[src/rtl/select_pkg.sv]
// Shared constants and state encoding for the part-select reader/writer pair.
// Holds word/nibble/index/count widths, the overflow index limit and the FSM enum.
package select_pkg;
  localparam int WORD_W    = 16;
  localparam int NIB_W     = 4;
  localparam int IDX_W     = 4;
  localparam int CNT_W     = 5;
  localparam int OVF_LIMIT = 12;

  typedef enum logic {
    FILL = 1'b0,
    EMIT = 1'b1
  } state_e;
endpackage

[src/rtl/part_insert.sv]
// Combinational nibble insert: word_i with bits [idx_i +: NIB_W] replaced by nib_i.
// Ports: word_i/idx_i/nib_i in; mask_o, word_o, ovf_o out. Macro: PART_INSERT_WRAP_EN.
module part_insert
  import select_pkg::*;
(
  input  logic [WORD_W-1:0] word_i,
  input  logic [IDX_W-1:0]  idx_i,
  input  logic [NIB_W-1:0]  nib_i,
  output logic [WORD_W-1:0] mask_o,
  output logic [WORD_W-1:0] word_o,
  output logic              ovf_o
);
  logic [2*WORD_W-1:0] wmask;
  logic [2*WORD_W-1:0] wdata;
  logic [WORD_W-1:0]   data;

  always_comb begin
    wmask = (2*WORD_W)'({NIB_W{1'b1}}) << idx_i;
    wdata = (2*WORD_W)'(nib_i) << idx_i;
`ifdef PART_INSERT_WRAP_EN
    // Bits pushed past the top fold back onto the bottom of the word.
    mask_o = wmask[WORD_W-1:0] | wmask[2*WORD_W-1:WORD_W];
    data   = wdata[WORD_W-1:0] | wdata[2*WORD_W-1:WORD_W];
`else
    mask_o = wmask[WORD_W-1:0];
    data   = wdata[WORD_W-1:0];
`endif
    word_o = (word_i & ~mask_o) | (data & mask_o);
    ovf_o  = idx_i > IDX_W'(OVF_LIMIT);
  end
endmodule

[src/rtl/part_insert_writer.sv]
// Assembles a 16-bit word from indexed nibble beats and emits it on a handshake.
// Ports: clk, rst_n; wr_valid/ready/idx/data/last in; out_valid/ready/word/count/ovf out.
// Macro: PART_INSERT_WRAP_EN (wrap out-of-range nibble bits instead of dropping).
module part_insert_writer
  import select_pkg::*;
(
  input  logic              clk,
  input  logic              rst_n,
  input  logic              wr_valid,
  output logic              wr_ready,
  input  logic [IDX_W-1:0]  wr_idx,
  input  logic [NIB_W-1:0]  wr_data,
  input  logic              wr_last,
  output logic              out_valid,
  input  logic              out_ready,
  output logic [WORD_W-1:0] out_word,
  output logic [CNT_W-1:0]  out_count,
  output logic              out_ovf
);
  state_e             state_q, state_d;
  logic [WORD_W-1:0]  word_q, word_d;
  logic [CNT_W-1:0]   cnt_q, cnt_d;
  logic               ovf_q, ovf_d;
  logic [WORD_W-1:0]  ins_mask;
  logic [WORD_W-1:0]  ins_word;
  logic               ins_ovf;
  logic               acc;

  part_insert u_ins (
    .word_i (word_q),
    .idx_i  (wr_idx),
    .nib_i  (wr_data),
    .mask_o (ins_mask),
    .word_o (ins_word),
    .ovf_o  (ins_ovf)
  );

  assign wr_ready  = (state_q == FILL);
  assign out_valid = (state_q == EMIT);
  assign out_word  = word_q;
  assign out_count = cnt_q;
  assign out_ovf   = ovf_q;
  assign acc       = wr_valid & wr_ready;

  always_comb begin
    state_d = state_q;
    word_d  = word_q;
    cnt_d   = cnt_q;
    ovf_d   = ovf_q;
    unique case (state_q)
      FILL: begin
        if (acc) begin
          word_d = ins_word;
          cnt_d  = (&cnt_q) ? cnt_q : cnt_q + 1'b1;
          ovf_d  = ovf_q | ins_ovf;
          if (wr_last) state_d = EMIT;
        end
      end
      EMIT: begin
        if (out_ready) begin
          state_d = FILL;
          word_d  = '0;
          cnt_d   = '0;
          ovf_d   = 1'b0;
        end
      end
      default: state_d = FILL;
    endcase
  end

  always_ff @(posedge clk or negedge rst_n) begin
    if (!rst_n) begin
      state_q <= FILL;
      word_q  <= '0;
      cnt_q   <= '0;
      ovf_q   <= 1'b0;
    end else begin
      state_q <= state_d;
      word_q  <= word_d;
      cnt_q   <= cnt_d;
      ovf_q   <= ovf_d;
    end
  end
endmodule

[config.mk]
export PLATFORM = asap7
export DESIGN_NAME = part_insert_writer
export DESIGN_NICKNAME = d
export VERILOG_FILES = /design/src/rtl/select_pkg.sv /design/src/rtl/part_insert.sv /design/src/rtl/part_insert_writer.sv
export SDC_FILE = /design/constraint.sdc
export NUM_CORES = 1
export LEC_CHECK = 0
export ABC_AREA = 1
export BUFFER_PORTS_ARGS = -buffer_cell BUFx2_ASAP7_75t_R
export CORE_MARGIN = 1
export CORE_UTILIZATION = 56
export CORNER = BC
export DETAILED_ROUTE_END_ITERATION = 16
export PLACE_DENSITY_LB_ADDON = 0.25
export SLEW_MARGIN = 25
export SYNTH_ARGS = -nofsm -noshare
export SYNTH_HDL_FRONTEND = slang
export SYNTH_SLANG_ARGS = --single-unit
[constraint.sdc]
# times in ps, capacitances in fF
create_clock -name clk -period 200 [get_ports clk]
set_input_delay 40 -clock clk [delete_from_list [all_inputs] [get_ports clk]]
set_output_delay 40 -clock clk [all_outputs]
set_load 3 [all_outputs]
Yosys cells after proc, flatten, opt, wreduce, memory -nomap -nowiden
Index checks and enable logic that the tools add are counted.
W data, S select, Z words.
{"block": "classes", "order_cmp": 1, "n_eq_ne": 3, "shifts": 2, "multipliers": 0, "add_sub_neg": 1, "div_mod_pow": 0, "n_bitwise": 7, "n_mux": 14, "n_reduce_logical": 3}
{"cell": "$and A16 B16 Y16", "count": 2}
{"cell": "$mux W16", "count": 2}
{"cell": "$pmux W16 S2", "count": 1}
{"cell": "$not A16 Y16", "count": 1}
{"cell": "$or A16 B16 Y16", "count": 1}
{"cell": "$shl A4 B4 Y16", "count": 1}
{"cell": "$shl A4 B4 Y16 const A", "count": 1}
{"cell": "$mux W5", "count": 3}
{"cell": "$pmux W5 S2", "count": 1}
{"cell": "$add A5 B1 Y5 const B", "count": 1}
{"cell": "$mux W1", "count": 5}
{"cell": "$reduce_and A5 Y1", "count": 1}
{"cell": "$gt A4 B4 Y1 const B", "count": 1}
{"cell": "$ne A2 B2 Y1 const B", "count": 2}
{"cell": "$pmux W1 S2", "count": 2}
{"cell": "$reduce_and A3 Y1", "count": 1}
{"cell": "$ne A2 B1 Y1 const B", "count": 1}
{"cell": "$reduce_and A2 Y1", "count": 1}
{"cell": "$and A1 B1 Y1", "count": 1}
{"cell": "$not A1 Y1", "count": 1}
{"cell": "$or A1 B1 Y1", "count": 1}
{"block": "totals", "regBits": 23, "ramBits": 0, "elab_cells": 35, "mem_bits_ro": 0, "output_inout_bits": 24, "in_bits": 13, "n_memories": 0, "latchBits": 0}

Longest topological paths before layout
Gate-level depths: netlist of the first run.
{"block": "logic_depth", "word_depth": 6, "mapped_depth": 8, "mapped_depth_nobuf": 7}

By module
A second synthesis of the first run with hierarchy kept.
{"block": "unflattened", "cells_unflattened": 207, "area_unflattened_um2": 27.133}
{"module": "part_insert_writer", "n_inst": 1, "cells_each": 102, "area_per_inst_um2": 16.023, "seq_area_each_um2": 8.719}
{"module": "part_insert", "n_inst": 1, "cells_each": 105, "area_per_inst_um2": 11.110, "seq_area_each_um2": 0.000}

Least setup slack after synthesis of the first run
OpenSTA, ideal clock, no wires.
{"block": "synth_path", "path_type": "register -> register", "startpoint": "register state_q (netlist: out_valid)", "endpoint": "register word_q[11] (netlist: out_word[11])", "setup_slack_ps": 28.0, "n_path_buf": 1, "period_less_slack_ps": 172.0, "t_required_ps": 184.9, "setup_time_ps": 15.1, "path_stages_with_launch": 8, "arrival_time_ps": 156.9, "cell_sequence": "DFFASRHQNx1 INVx4 NAND2x2 NAND2x2 BUFx12f AND2x4 OAI21x1 AOI21x1"}
{"block": "synth_between", "elab_chain_len": 4, "word_cells_on_any_way": 6, "classes_between": "eq/ne: 2; mux: 1; bitwise: 2; reduce/logical: 1"}
{"item": "start: declaration", "line": "part_insert_writer.sv:20", "source": "state_e state_q, state_d;"}
{"item": "start signal: assignment", "line": "part_insert_writer.sv:78", "source": "state_q <= state_d;"}
{"item": "$not A1 Y1"}
{"item": "$and A1 B1 Y1", "line": "part_insert_writer.sv:43", "source": "assign acc = wr_valid & wr_ready;"}
{"item": "$ne A2 B1 Y1 (no source line)"}
{"item": "$reduce_and A2 Y1 (no source line)"}
{"item": "end signal: assignment", "line": "part_insert_writer.sv:79", "source": "word_q <= word_d;"}
{"item": "end: declaration", "line": "part_insert_writer.sv:21", "source": "logic [WORD_W-1:0] word_q, word_d;"}
Parallel ways exist; a longest one is shown, timed or not.
A chain may end at the register's enable or synchronous reset.

Final worst setup path of the first run
Ends and elaborated chain as after synthesis.

==> impl_metrics.sql, run 1 <==
INSERT INTO impl_metrics (metric_group, metric, value, unit) VALUES
('run_status', 'outcome', 'completed', ''),
('drt', 'antenna_left', '0', ''),
('floorplan', 'num_io_pins', '37', ''),
('clock_tree', 'cts_hold_buffers', '0', ''),
('clock_tree', 'clock_tree.root_cell', 'BUFx2_ASAP7_75t_R', ''),
('timing', 'skew', '2.73', 'ps'),
('timing', 'timing_max_transition_violations_final', '0', ''),
('drt', 'routed-wl-m4', '32', 'um'),
('synth', 'synth_seq_cells', '23', ''),
('clock_tree', 'clock_latency', '35', 'ps'),
('synth', 'post-synth-top-count-cell', 'INVx1_ASAP7_75t_R', ''),
('cells_and_area', 'layout.nets', '273', ''),
('pwr', 'power.share.sequential', '33.7', '%'),
('pwr', 'p_clk_share', '12.2', '%'),
('worst_setup_path', 'setup.worst_path.start_class', 'flop', ''),
('drt', 'dr_total_vias', '1802', ''),
('cells_and_area', 'diodes', '0', ''),
('timing', 'setup_viol_count_final', '0', ''),
('drt', 'route.detailed.vias_per_inst', '5.87', ''),
('timing', 'worst_pin_slew', '80.1', 'ps'),
('synth', 'primary_flip_flop_cell_chosen_by_synthesis_mapping', 'DFFASRHQNx1_ASAP7_75t_R', ''),
('clock_tree', 'cts.reportedPaths.clkPinSlew', '29', 'ps'),
('clock_tree', 'cts_repair_resize_count', '0', ''),
('clock_tree', 'ctsLongestPathBuffers', '2', ''),
('synth', 'synth_area_per_cell', '0.128', 'um2'),
('grt', 'grt_max_degree', '24', ''),
('pwr', 'switching_power', '0.291', 'mW'),
('floorplan', 'die_width', '8.77', 'um'),
('cells_and_area', 'register_area', '8.72', 'um2'),
('pwr', 'worst_ir_drop_vdd', '4.51', 'mV'),
('clock_tree', 'htree_num_levels', '1', ''),
('timing', 'max_freq', '5.65', 'GHz'),
('cells_and_area', 'layout.cell_area.non_filler', '30.2', 'um2'),
('floorplan', 'die-height', '8.77', 'um'),
('worst_setup_path', 'crit_path_frequent_cell', 'NAND2x2_ASAP7_75t_R', ''),
('synth', 'syn_area', '25.7', 'um2'),
('synth', 'async_reset_ff_share', '100', '%'),
('synth', 'synthCells', '201', ''),
('drt', 'route.detailed.wl_per_inst', '1.41', 'um'),
('synth', 'synth.lib_cells_used.distinct', '30', ''),
('grt', 'grt_remaining_overflow', '0', ''),
('clock_tree', 'numCtsBuffers', '3', ''),
('clock_tree', 'cts_tree', 'built', ''),
('placement', 'hpwl_dp', '359', 'um'),
('worst_setup_path', 'cp_slowest_stage_delay', '63', 'ps'),
('cells_and_area', 'layout.filler_cells', '260', ''),
('clock_tree', 'cts_sinks', '23', ''),
('cells_and_area', 'final_util', '69.7', '%'),
('worst_setup_path', 'cp_slowest_cell', 'DFFASRHQNx1_ASAP7_75t_R', ''),
('worst_setup_path', 'timing_worst_setup_path_type', 'flop to flop', ''),
('drt', 'drcViolationCount', '0', ''),
('worst_setup_path', 'crit_required', '224', 'ps'),
('synth', 'synth_largest_area_cell', 'DFFASRHQNx1_ASAP7_75t_R', ''),
('pwr', 'power_per_cell_area', '21300', 'nW/um2'),
('drt', 'm2_length', '162', 'um'),
('pwr', 'netSwitchingFraction', '45.1', '%'),
('worst_hold_path', 'hold_path_class', 'input pin to async pin', ''),
('pwr', 'combinationalPowerShare', '54.0', '%'),
('placement', 'place_area', '29.9', 'um2'),
('synth', 'yosysSeqAreaShare', '34.0', '%'),
('floorplan', 'dieArea', '76.9', 'um2'),
('floorplan', 'starting_density', '59.1', '%'),
('synth', 'synth_warnings', '1', ''),
('timing', 'min_cycle_time_layout', '177', 'ps'),
('cells_and_area', 'area_growth', '17.8', '%'),
('pwr', 'internal_power', '0.355', 'mW'),
('placement', 'io_buffers', '36', ''),
('placement', 'gp_congestion', '0.491', ''),
('synth', 'synth_top_cells_by_count', '28 x INVx1_ASAP7_75t_R, 24 x OAI21x1_ASAP7_75t_R, 23 x DFFASRHQNx1_ASAP7_75t_R', ''),
('synth', 'synthTopCellsByArea', 'DFFASRHQNx1_ASAP7_75t_R 34%, OAI21x1_ASAP7_75t_R 11%, NAND2x1_ASAP7_75t_R 7.2%', ''),
('timing', 'final-hold-violation-count', '0', '');
-- layout by cell type, fill, tap and decap left out --
cell,instances
BUFx2_ASAP7_75t_R,40
INVx1_ASAP7_75t_R,28
OAI21x1_ASAP7_75t_R,24
DFFASRHQNx1_ASAP7_75t_R,23
TIEHIx1_ASAP7_75t_R,23
NAND2x1_ASAP7_75t_R,21
NOR2x1_ASAP7_75t_R,19
AO21x1_ASAP7_75t_R,12
AND2x2_ASAP7_75t_R,12
AOI21x1_ASAP7_75t_R,11
NAND2x2_ASAP7_75t_R,6
INVx2_ASAP7_75t_R,5
AND2x4_ASAP7_75t_R,4
OA21x2_ASAP7_75t_R,4
XOR2x2_ASAP7_75t_R,3
INVx3_ASAP7_75t_R,3
NOR2x2_ASAP7_75t_R,3
BUFx3_ASAP7_75t_R,3
INVx4_ASAP7_75t_R,2
NOR3x1_ASAP7_75t_R,2
OR3x1_ASAP7_75t_R,2
AND3x1_ASAP7_75t_R,2
OA211x2_ASAP7_75t_R,2
AND4x1_ASAP7_75t_R,1
OAI22x1_ASAP7_75t_R,1
AND3x2_ASAP7_75t_R,1
AOI22x1_ASAP7_75t_R,1
NAND3x1_ASAP7_75t_R,1
-- cells by family after synthesis --
family                    count (synthesis)  share of synthesized area, %
AOI/OAI and AO/OA                        55                          23.6
xor gates and xnor gates                  3                          1.88
buffers and inverters                    45                          11.2
DFF                                      23                          34.0
other                                     1                         0.170
and+or+nand+nor                          74                          29.1
-- path summary, 6_finish.rpt --
check | startpoint | endpoint | slack [ps] | cells past startpoint
min reg2reg | out_count[4] | out_count[4] | 43 | 1
max | out_valid | out_word[11] | 23 | 6
max in group asynchronous | rst_n | out_word[1] | 169 | 1
max reg2reg | out_valid | out_word[11] | 23 | 6
min | rst_n | out_word[9] | 10 | 1
min in group clk | wr_idx[3] | out_word[6] | 21 | 2
-- metal layers --
| layer | vias to the layer above | GRT usage, % | share of wire (%) |
|---|---|---|---|
| M7 | - | 0 | 0 |
| M6 | 0 | 0 | 0 |
| M5 | 0 | 3.14 | 5.8 |
| M4 | 26 | 1.88 | 7.4 |
| M3 | 81 | 14.9 | 49 |
| M2 | 977 | 16.3 | 38 |
| M1 | 718 | - | - |
-- per-stage QoR --
stage	std cells	total power, mW	hold slack, ps	setup WS [ps]
floorplan	223	0.505	23.1	28.0
global placement	303	0.571	41.8	29.5
detailed placement	303	0.574	42.9	27.0
CTS	307	0.650	11.4	22.5
global route	307	0.672	9.47	15.9
finish	307	0.645	9.68	23.2
-- power groups by stage --
stage,Sequential [mW],Combinational [mW],Clock (mW)
4_1_cts,0.218,0.352,0.0800
3_3_place_gp,0.222,0.349,0
2_1_floorplan,0.221,0.285,0
3_5_place_dp,0.222,0.351,0
5_1_grt,0.220,0.366,0.0855
6_report,0.218,0.349,0.0790
-- worst max-delay path, delay by kind of cell, from the launching register on --
kind            cells  cell delay (ps)
flops               1               63
compound gates      2               18
buf+inv             1               26
simple gates        3               55
-- cell type report --
class	instances	share of cell area (%)
Tap cell	48	4.63
Tie cell	23	3.33
Inverter	38	6.32
Clock buffer	4	0.964
Sequential cell	23	28.8
Timing Repair Buffer	39	9.55
Multi-Input combinational cell	132	46.4
-- registers in the layout, summed over array words and instances (netlist names) --
register and count:
out_word 16, out_ovf 1, out_valid 1, out_count 5
(Power assumes the default switching activity.)
==> run 2, diff against run 1 <==
CORE_UTILIZATION = 51   (was 56)
clock period = 150 ps   (was 200 ps; I/O delays follow)
==> run 2 against run 1 <==
The flow now finishes with violations (setup timing); first-iteration DRC count is 74% higher; worst setup slack worse by 39 ps; critical path depth is 3 lower; sequential cell count stayed put; register-to-register slack worse by 38 ps; non-clock buffer count is 44 higher; routed wire length is 20% higher; clock power is 35% higher; cell area is 18% higher; largest cell class unchanged; largest power group unchanged.
==> impl_metrics.sql, run 2 (synthesis gave the netlist of run 1 again) <==
INSERT INTO impl_metrics (metric_group, metric, value, unit) VALUES
('cells_and_area', 'layout.filler_cells', '263', ''),
('worst_setup_path', 'timing.critical_path.to_type', 'output port', ''),
('timing', 'setup-tns-final', '-190', 'ps'),
('run_status', 'violations_in_the_final_reports', 'setup timing', ''),
('cells_and_area', 'register_area', '8.72', 'um2'),
('timing', 'skew', '2.47', 'ps'),
('timing', 'relSlewSlack', '75.3', '%'),
('clock_tree', 'numCtsBuffers', '3', ''),
('clock_tree', 'cts_tree', 'built', ''),
('timing', 'worst_pin_slew', '79.0', 'ps'),
('worst_setup_path', 'rrSetupSlack', '-15', 'ps'),
('pwr', 'switching_power', '0.451', 'mW'),
('pwr', 'worst_ir_drop_vdd', '5.89', 'mV'),
('run', 'max_cap_violations', '0', ''),
('floorplan', 'dieArea', '82.7', 'um2'),
('cells_and_area', 'final_common_cell', 'BUFx3_ASAP7_75t_R', ''),
('pwr', 'overall_power_of_the_completed_layout', '1.08', 'mW'),
('placement', 'post_place_setup_slack', '-7.12', 'ps'),
('cells_and_area', 'area_growth', '39.3', '%'),
('drt', 'detailedRoute.firstPassIterationCount', '3', ''),
('drt', 'route.detailed.wl_per_inst', '1.46', 'um'),
('placement', 'gp_congestion', '0.491', ''),
('cells_and_area', 'layout.nets', '317', ''),
('pwr', 'power_per_cell_area', '30200', 'nW/um2'),
('placement', 'place_inst', '329', ''),
('worst_setup_path', 'crit_required', '120', 'ps'),
('placement', 'hpwl_dp', '403', 'um'),
('grt', 'global_route_wire_length_before_repair', '849', 'um'),
('floorplan', 'die-height', '9.09', 'um'),
('timing', 'min_cycle_time_layout', '166', 'ps'),
('clock_tree', 'ctsLongestPathBuffers', '2', ''),
('drt', 'route.detailed.vias_per_inst', '5.78', ''),
('floorplan', 'num_io_pins', '37', ''),
('clock_tree', 'clock_tree.root_cell', 'BUFx2_ASAP7_75t_R', ''),
('timing', 'post-route-period-util', '111', '%'),
('grt', 'grt_remaining_overflow', '0', ''),
('worst_hold_path', 'hold_path_class', 'input pin to async pin', ''),
('timing', 'rsz0062_at_grt', 'true', ''),
('cells_and_area', 'largest_register_ff_count', '16', ''),
('worst_setup_path', 'ff2ff_path_depth', '7', ''),
('cells_and_area', 'fin_cells', '353', ''),
('worst_setup_path', 'reg2reg_to', 'out_word[15]', ''),
('floorplan', 'placement_rows', '25', ''),
('floorplan', 'core-area', '47.4', 'um2'),
('drt', 'drcViolationCount', '0', ''),
('clock_tree', 'clock_latency', '36', 'ps'),
('drt', 'drtIter0Drc', '59', ''),
('pwr', 'combinationalPowerShare', '63.9', '%'),
('floorplan', 'die_width', '9.09', 'um'),
('placement', 'place_area', '32.3', 'um2'),
('cells_and_area', 'layout.cell_area.non_filler', '35.8', 'um2'),
('pwr', 'power.share.sequential', '26.2', '%'),
('pwr', 'netSwitchingFraction', '41.8', '%'),
('worst_setup_path', 'r2r-start', 'out_valid', ''),
('timing', 'timing_max_transition_violations_final', '0', ''),
('worst_setup_path', 'setup.worst_path.start_class', 'flop', ''),
('grt', 'grt_max_degree', '24', ''),
('clock_tree', 'cts_sinks', '23', ''),
('grt', 'number_of_global_route_vias_before_repair', '1938', ''),
('worst_setup_path', 'timing_worst_setup_path_type', 'flop to output port', ''),
('cells_and_area', 'post_route_cells_drive_above_1_share', '48.5', '%'),
('cells_and_area', 'diodes', '0', ''),
('timing', 'final_critical_path_setup_slack', '-16.0', 'ps'),
('pwr', 'p_clk_share', '9.9', '%'),
('drt', 'dr_total_vias', '2040', ''),
('timing', 'setup_viol_count_final', '26', ''),
('timing', 'max_freq', '6.02', 'GHz'),
('cells_and_area', 'final_cell_mix', '40 x BUFx3_ASAP7_75t_R, 32 x BUFx2_ASAP7_75t_R, 24 x OAI21x1_ASAP7_75t_R', ''),
('placement', 'io_buffers', '36', ''),
('clock_tree', 'htree_num_levels', '1', ''),
('clock_tree', 'cts.reportedPaths.clkPinSlew', '29', 'ps'),
('cells_and_area', 'multiInputGateArea', '14.5', 'um2'),
('drt', 'drt-total-wl', '517', 'um'),
('run_status', 'outcome', 'finished, violations left', ''),
('floorplan', 'starting_density', '54.2', '%'),
('grt', 'grt.total_usage', '8.24', '%'),
('worst_setup_path', 'timing.critical_path.arrival', '136', 'ps'),
('worst_setup_path', 'critical_path.max_fanout', '3', ''),
('drt', 'antenna_left', '0', ''),
('pwr', 'power.leakage', '21.1', 'nW'),
('timing', 'final-hold-violation-count', '0', ''),
('pwr', 'internal_power', '0.629', 'mW');
## run 2: cell count changes in the layout (fill, tap and decap cells not counted), sizes merged
| cell | change |
|---|---|
| BUF | +44 |
## run 2: worst max-delay path by stage
| stage | start | to | depth (start not counted) |
|---|---|---|---|
| floorplan | out_valid | out_count[2] | 6 |
| CTS | out_valid | out_valid | 3 |
| global placement | out_valid | out_count[2] | 5 |
| global route | out_valid | out_word[11] | 7 |
| detailed placement | out_valid | out_count[2] | 5 |
| finish | out_valid | out_valid | 3 |
## run 2: routing by layer
metal  routed length (um)  vias to the layer above  track usage [%]
M4                     51                       22             2.28
M7                      0                        -                0
M3                    271                      126             17.7
M1                      -                      806                -
M6                      0                        0                0
M2                    174                     1086             17.0
M5                     18                        0             2.76
## run 2: what timing repair did
item | in CTS | in global routing
hold endpoints to repair | 0 | 4
hold buffers | 0 | 1
resized for setup | 37 | 11
endpoints found under the setup margin | 24 | 29
gates cloned | 0 | 1
setup buffers | 10 | 8
pin swaps | 10 | 3
## run 2: worst max-delay path: stages, from the launching register on
cell,delay [ps]
DFFASRHQNx1_ASAP7_75t_R,61
INVx4_ASAP7_75t_R,12
BUFx6f_ASAP7_75t_R,14
BUFx6f_ASAP7_75t_R,12
## run 2: power by group through the flow
stage	registers [mW]	clock network (mW)	logic, mW
after floorplan	0.294	0	0.378
after global placement	0.287	0	0.539
after detailed placement	0.288	0	0.545
after CTS	0.282	0.108	0.644
after global routing	0.286	0.114	0.718
final	0.283	0.107	0.690
## run 2: stage by stage
step                util, %  hold WS, ps
floorplan                 -         13.1
global placement       68.2         41.7
detailed placement     68.2         42.1
CTS                    73.0        0.216
global route           75.4         10.1
finish                 75.4         10.0
## run 2: final cells by class
class / instances / share of cell area [%]
Tap cell: 50 / 4.08
Clock buffer: 4 / 0.816
Timing Repair Buffer: 83 / 21.5
Tie cell: 23 / 2.81
Inverter: 38 / 5.83
Multi-Input combinational cell: 132 / 40.5
Sequential cell: 23 / 24.4
==> run 3, diff against run 2 <==
ABC_AREA = unset   (was 1)
CTS_BUF_LIST = BUFx8_ASAP7_75t_R   (was unset)
==> run 3 against run 2 <==
The run still ends with setup timing unresolved; global-route usage is 0.15 points lower; sequential power fell by 4%; hold slack got worse by 7.2 ps; clock skew decreased by 0.57 ps; die area is 11% lower; area after synthesis shrank 14%; critical endpoint unchanged; largest power group unchanged.
==> impl_metrics.sql, run 3 <==
INSERT INTO impl_metrics (metric_group, metric, value, unit) VALUES
('cells_and_area', 'final_cell_mix', '35 x BUFx2_ASAP7_75t_R, 29 x INVx1_ASAP7_75t_R, 26 x BUFx3_ASAP7_75t_R', ''),
('timing', 'min_cycle_time_layout', '161', 'ps'),
('worst_setup_path', 'crit_required', '120', 'ps'),
('cells_and_area', 'final_common_cell', 'BUFx2_ASAP7_75t_R', ''),
('drt', 'antenna_left', '0', ''),
('cells_and_area', 'final_util', '76.3', '%'),
('floorplan', 'placement_rows', '23', ''),
('drt', 'dr_total_vias', '1955', ''),
('worst_hold_path', 'hold_path_class', 'input pin to async pin', ''),
('synth', 'synth_warnings', '1', ''),
('timing', 'final_critical_path_setup_slack', '-11.1', 'ps'),
('worst_setup_path', 'ordered_cell_list_for_the_critical_path', 'BUFx6f -> INVx4 -> BUFx6f -> BUFx6f', ''),
('worst_setup_path', 'timing.critical_path.arrival', '131', 'ps'),
('synth', 'synth_area_per_cell', '0.128', 'um2'),
('synth', 'synth.lib_cells_used.distinct', '30', ''),
('grt', 'grt.total_usage', '8.09', '%'),
('worst_setup_path', 'critical_path.max_fanout', '5', ''),
('worst_setup_path', 'timing_worst_setup_path_type', 'flop to output port', ''),
('synth', 'yosysSeqAreaShare', '39.7', '%'),
('drt', 'drt-total-wl', '487', 'um'),
('clock_tree', 'numCtsBuffers', '3', ''),
('synth', 'yosysTopAreaCellShare', '39.7', '%'),
('floorplan', 'die_width', '8.56', 'um'),
('clock_tree', 'clock_latency', '35', 'ps'),
('pwr', 'worst_ir_drop_vdd', '10.8', 'mV'),
('synth', 'primary_flip_flop_cell_chosen_by_synthesis_mapping', 'DFFASRHQNx1_ASAP7_75t_R', ''),
('synth', 'synthTopCellsByArea', 'DFFASRHQNx1_ASAP7_75t_R 40%, AO21x1_ASAP7_75t_R 7.6%, OA21x2_ASAP7_75t_R 6.0%', ''),
('pwr', 'overall_power_of_the_completed_layout', '0.861', 'mW'),
('drt', 'drcViolationCount', '0', ''),
('floorplan', 'num_io_pins', '37', ''),
('drt', 'drtIter0Drc', '20', ''),
('drt', 'route.detailed.vias_per_inst', '6.35', ''),
('timing', 'post-route-period-util', '107', '%'),
('timing', 'skew', '1.91', 'ps'),
('floorplan', 'starting_density', '54.5', '%'),
('floorplan', 'die-height', '8.56', 'um'),
('pwr', 'power_per_cell_area', '28000', 'nW/um2'),
('cells_and_area', 'post_route_cells_drive_above_1_share', '43.5', '%'),
('placement', 'hpwl_dp', '381', 'um'),
('drt', 'detailedRoute.firstPassIterationCount', '3', ''),
('placement', 'gp_congestion', '0.488', ''),
('cells_and_area', 'fin_cells', '308', ''),
('placement', 'io_buffers', '36', ''),
('synth', 'async_reset_ff_share', '100', '%'),
('timing', 'timing_max_transition_violations_final', '0', ''),
('clock_tree', 'clock_tree.root_cell', 'BUFx8_ASAP7_75t_R', ''),
('synth', 'synth_top_cells_by_count', '29 x INVx1_ASAP7_75t_R, 23 x DFFASRHQNx1_ASAP7_75t_R, 19 x AO21x1_ASAP7_75t_R', ''),
('cells_and_area', 'layout.nets', '276', ''),
('floorplan', 'dieArea', '73.3', 'um2'),
('worst_setup_path', 'worst-path-stages', '4', ''),
('timing', 'setup_viol_count_final', '16', ''),
('cells_and_area', 'layout.filler_cells', '211', ''),
('worst_setup_path', 'cp_slowest_stage_delay', '46', 'ps'),
('worst_setup_path', 'cell_family_contributing_the_most_delay_on_the_critical_path', 'buffers and inverters', ''),
('clock_tree', 'cts_sinks', '23', ''),
('worst_setup_path', 'setup.worst_path.start_class', 'flop', ''),
('worst_setup_path', 'critPathBufInv', '4', ''),
('clock_tree', 'htree_num_levels', '1', ''),
('run_status', 'violations_in_the_final_reports', 'setup timing', ''),
('run', 'max_cap_violations', '0', ''),
('synth', 'post-synth-top-count-cell', 'INVx1_ASAP7_75t_R', ''),
('synth', 'synthCells', '172', ''),
('pwr', 'power.leakage', '16.6', 'nW'),
('clock_tree', 'cts_tree', 'built', ''),
('cells_and_area', 'largest_register_ff_count', '16', ''),
('synth', 'syn_area', '21.9', 'um2'),
('grt', 'global_route_wire_length_before_repair', '799', 'um'),
('clock_tree', 'cts.reportedPaths.clkPinSlew', '14', 'ps'),
('synth', 'synth_seq_cells', '23', ''),
('placement', 'place_inst', '296', ''),
('grt', 'number_of_global_route_vias_before_repair', '1779', ''),
('worst_setup_path', 'crit_path_frequent_cell', 'BUFx6f_ASAP7_75t_R', ''),
('timing', 'relSlewSlack', '76.1', '%'),
('clock_tree', 'ctsLongestPathBuffers', '2', ''),
('timing', 'hold_slack', '2.78', 'ps'),
('timing', 'max_freq', '6.21', 'GHz'),
('grt', 'grt_max_degree', '24', ''),
('worst_setup_path', 'ff2ff_path_depth', '6', ''),
('drt', 'route.detailed.wl_per_inst', '1.58', 'um'),
('timing', 'rsz0062_at_grt', 'true', ''),
('run_status', 'outcome', 'finished, violations left', ''),
('synth', 'synth_largest_area_cell', 'DFFASRHQNx1_ASAP7_75t_R', ''),
('timing', 'final-hold-violation-count', '0', ''),
('cells_and_area', 'diodes', '0', ''),
('floorplan', 'core-area', '40.2', 'um2'),
('timing', 'worst_pin_slew', '76.4', 'ps'),
('placement', 'post_place_setup_slack', '-15.3', 'ps'),
('grt', 'grt_remaining_overflow', '0', ''),
('worst_setup_path', 'cp_slowest_cell', 'DFFASRHQNx1_ASAP7_75t_R', ''),
('cells_and_area', 'area_growth', '40.0', '%'),
('worst_setup_path', 'timing.critical_path.to_type', 'output port', '');
==> run 3: cell count changes after synthesis, moves of 5 or more <==
cell	change
NOR2x1_ASAP7_75t_R	-13
AO32x1_ASAP7_75t_R	+6
AO21x1_ASAP7_75t_R	+7
OAI21x1_ASAP7_75t_R	-20
NAND2x1_ASAP7_75t_R	-10
OR4x1_ASAP7_75t_R	+6
OA21x2_ASAP7_75t_R	+9
AOI21x1_ASAP7_75t_R	-8
NAND2x2_ASAP7_75t_R	-5
==> run 3: power breakdown <==
part	internal [mW]	switching (mW)
combinational	0.212	0.208
clock	0.0931	0.0746
sequential	0.242	0.0315
==> run 3: per-stage QoR <==
step                      setup TNS, ps  instance area (um2)
final                             -87.3                 30.7
after CTS                         -63.1                 30.2
after global routing               -150                 30.7
after detailed placement          -84.2                 29.0
after floorplan                    -219                 23.1
after global placement            -58.6                 29.0
==> run 3: final cells by class <==
type / count / area, um2 / share of cell area (%)
inverters: 30 / 1.36 / 4.41
clock buffers: 3 / 0.525 / 1.71
well taps: 46 / 1.34 / 4.37
tie cells: 23 / 1.01 / 3.27
flip-flops and latches: 23 / 8.72 / 28.4
repair buffers: 71 / 6.28 / 20.5
clock inverters: 1 / 0.0583 / 0.190
multi-input cells: 111 / 11.4 / 37.2
==> run 3: kinds of logic (layout without fill, tap and decap cells) <==
family | count (synthesis) | after routing | share of synthesized area [%]
AO/OA/AOI/OAI | 57 | 57 | 27.7
XOR/XNOR | 2 | 2 | 1.53
buffers and inverters | 37 | 105 | 8.84
flip-flops | 23 | 23 | 39.7
other | 1 | 23 | 0.199
AND/OR/NAND/NOR | 52 | 52 | 22.0
==> run 3: worst paths after layout <==
path	start	endpoint	slack, ps
worst max-delay path	out_valid	out_valid	-11
worst min-delay path	rst_n	out_count[1]	3
worst max register to register	out_valid	out_count[3]	-11
worst min register to register	out_word[13]	out_word[13]	43
max in group asynchronous	rst_n	out_word[5]	129
min in group clk	wr_last	out_valid	8
==> run 3: timing repair <==
item	in CTS	in global routing
hold buffers	0	0
pin swaps	6	6
endpoints found under the setup margin	20	23
gates resized for setup	10	5
setup buffers	4	3
gates cloned	0	1
==> run 3: per-layer routing <==
| metal | up-vias | track usage, % | wire length [um] |
|---|---|---|---|
| M1 | 749 | - | - |
| M2 | 1034 | 19.0 | 181 |
| M3 | 149 | 16.5 | 242 |
| M4 | 23 | 2.14 | 52 |
| M5 | 0 | 1.55 | 10 |
| M6 | 0 | 0 | 0 |
| M7 | - | 0 | 0 |
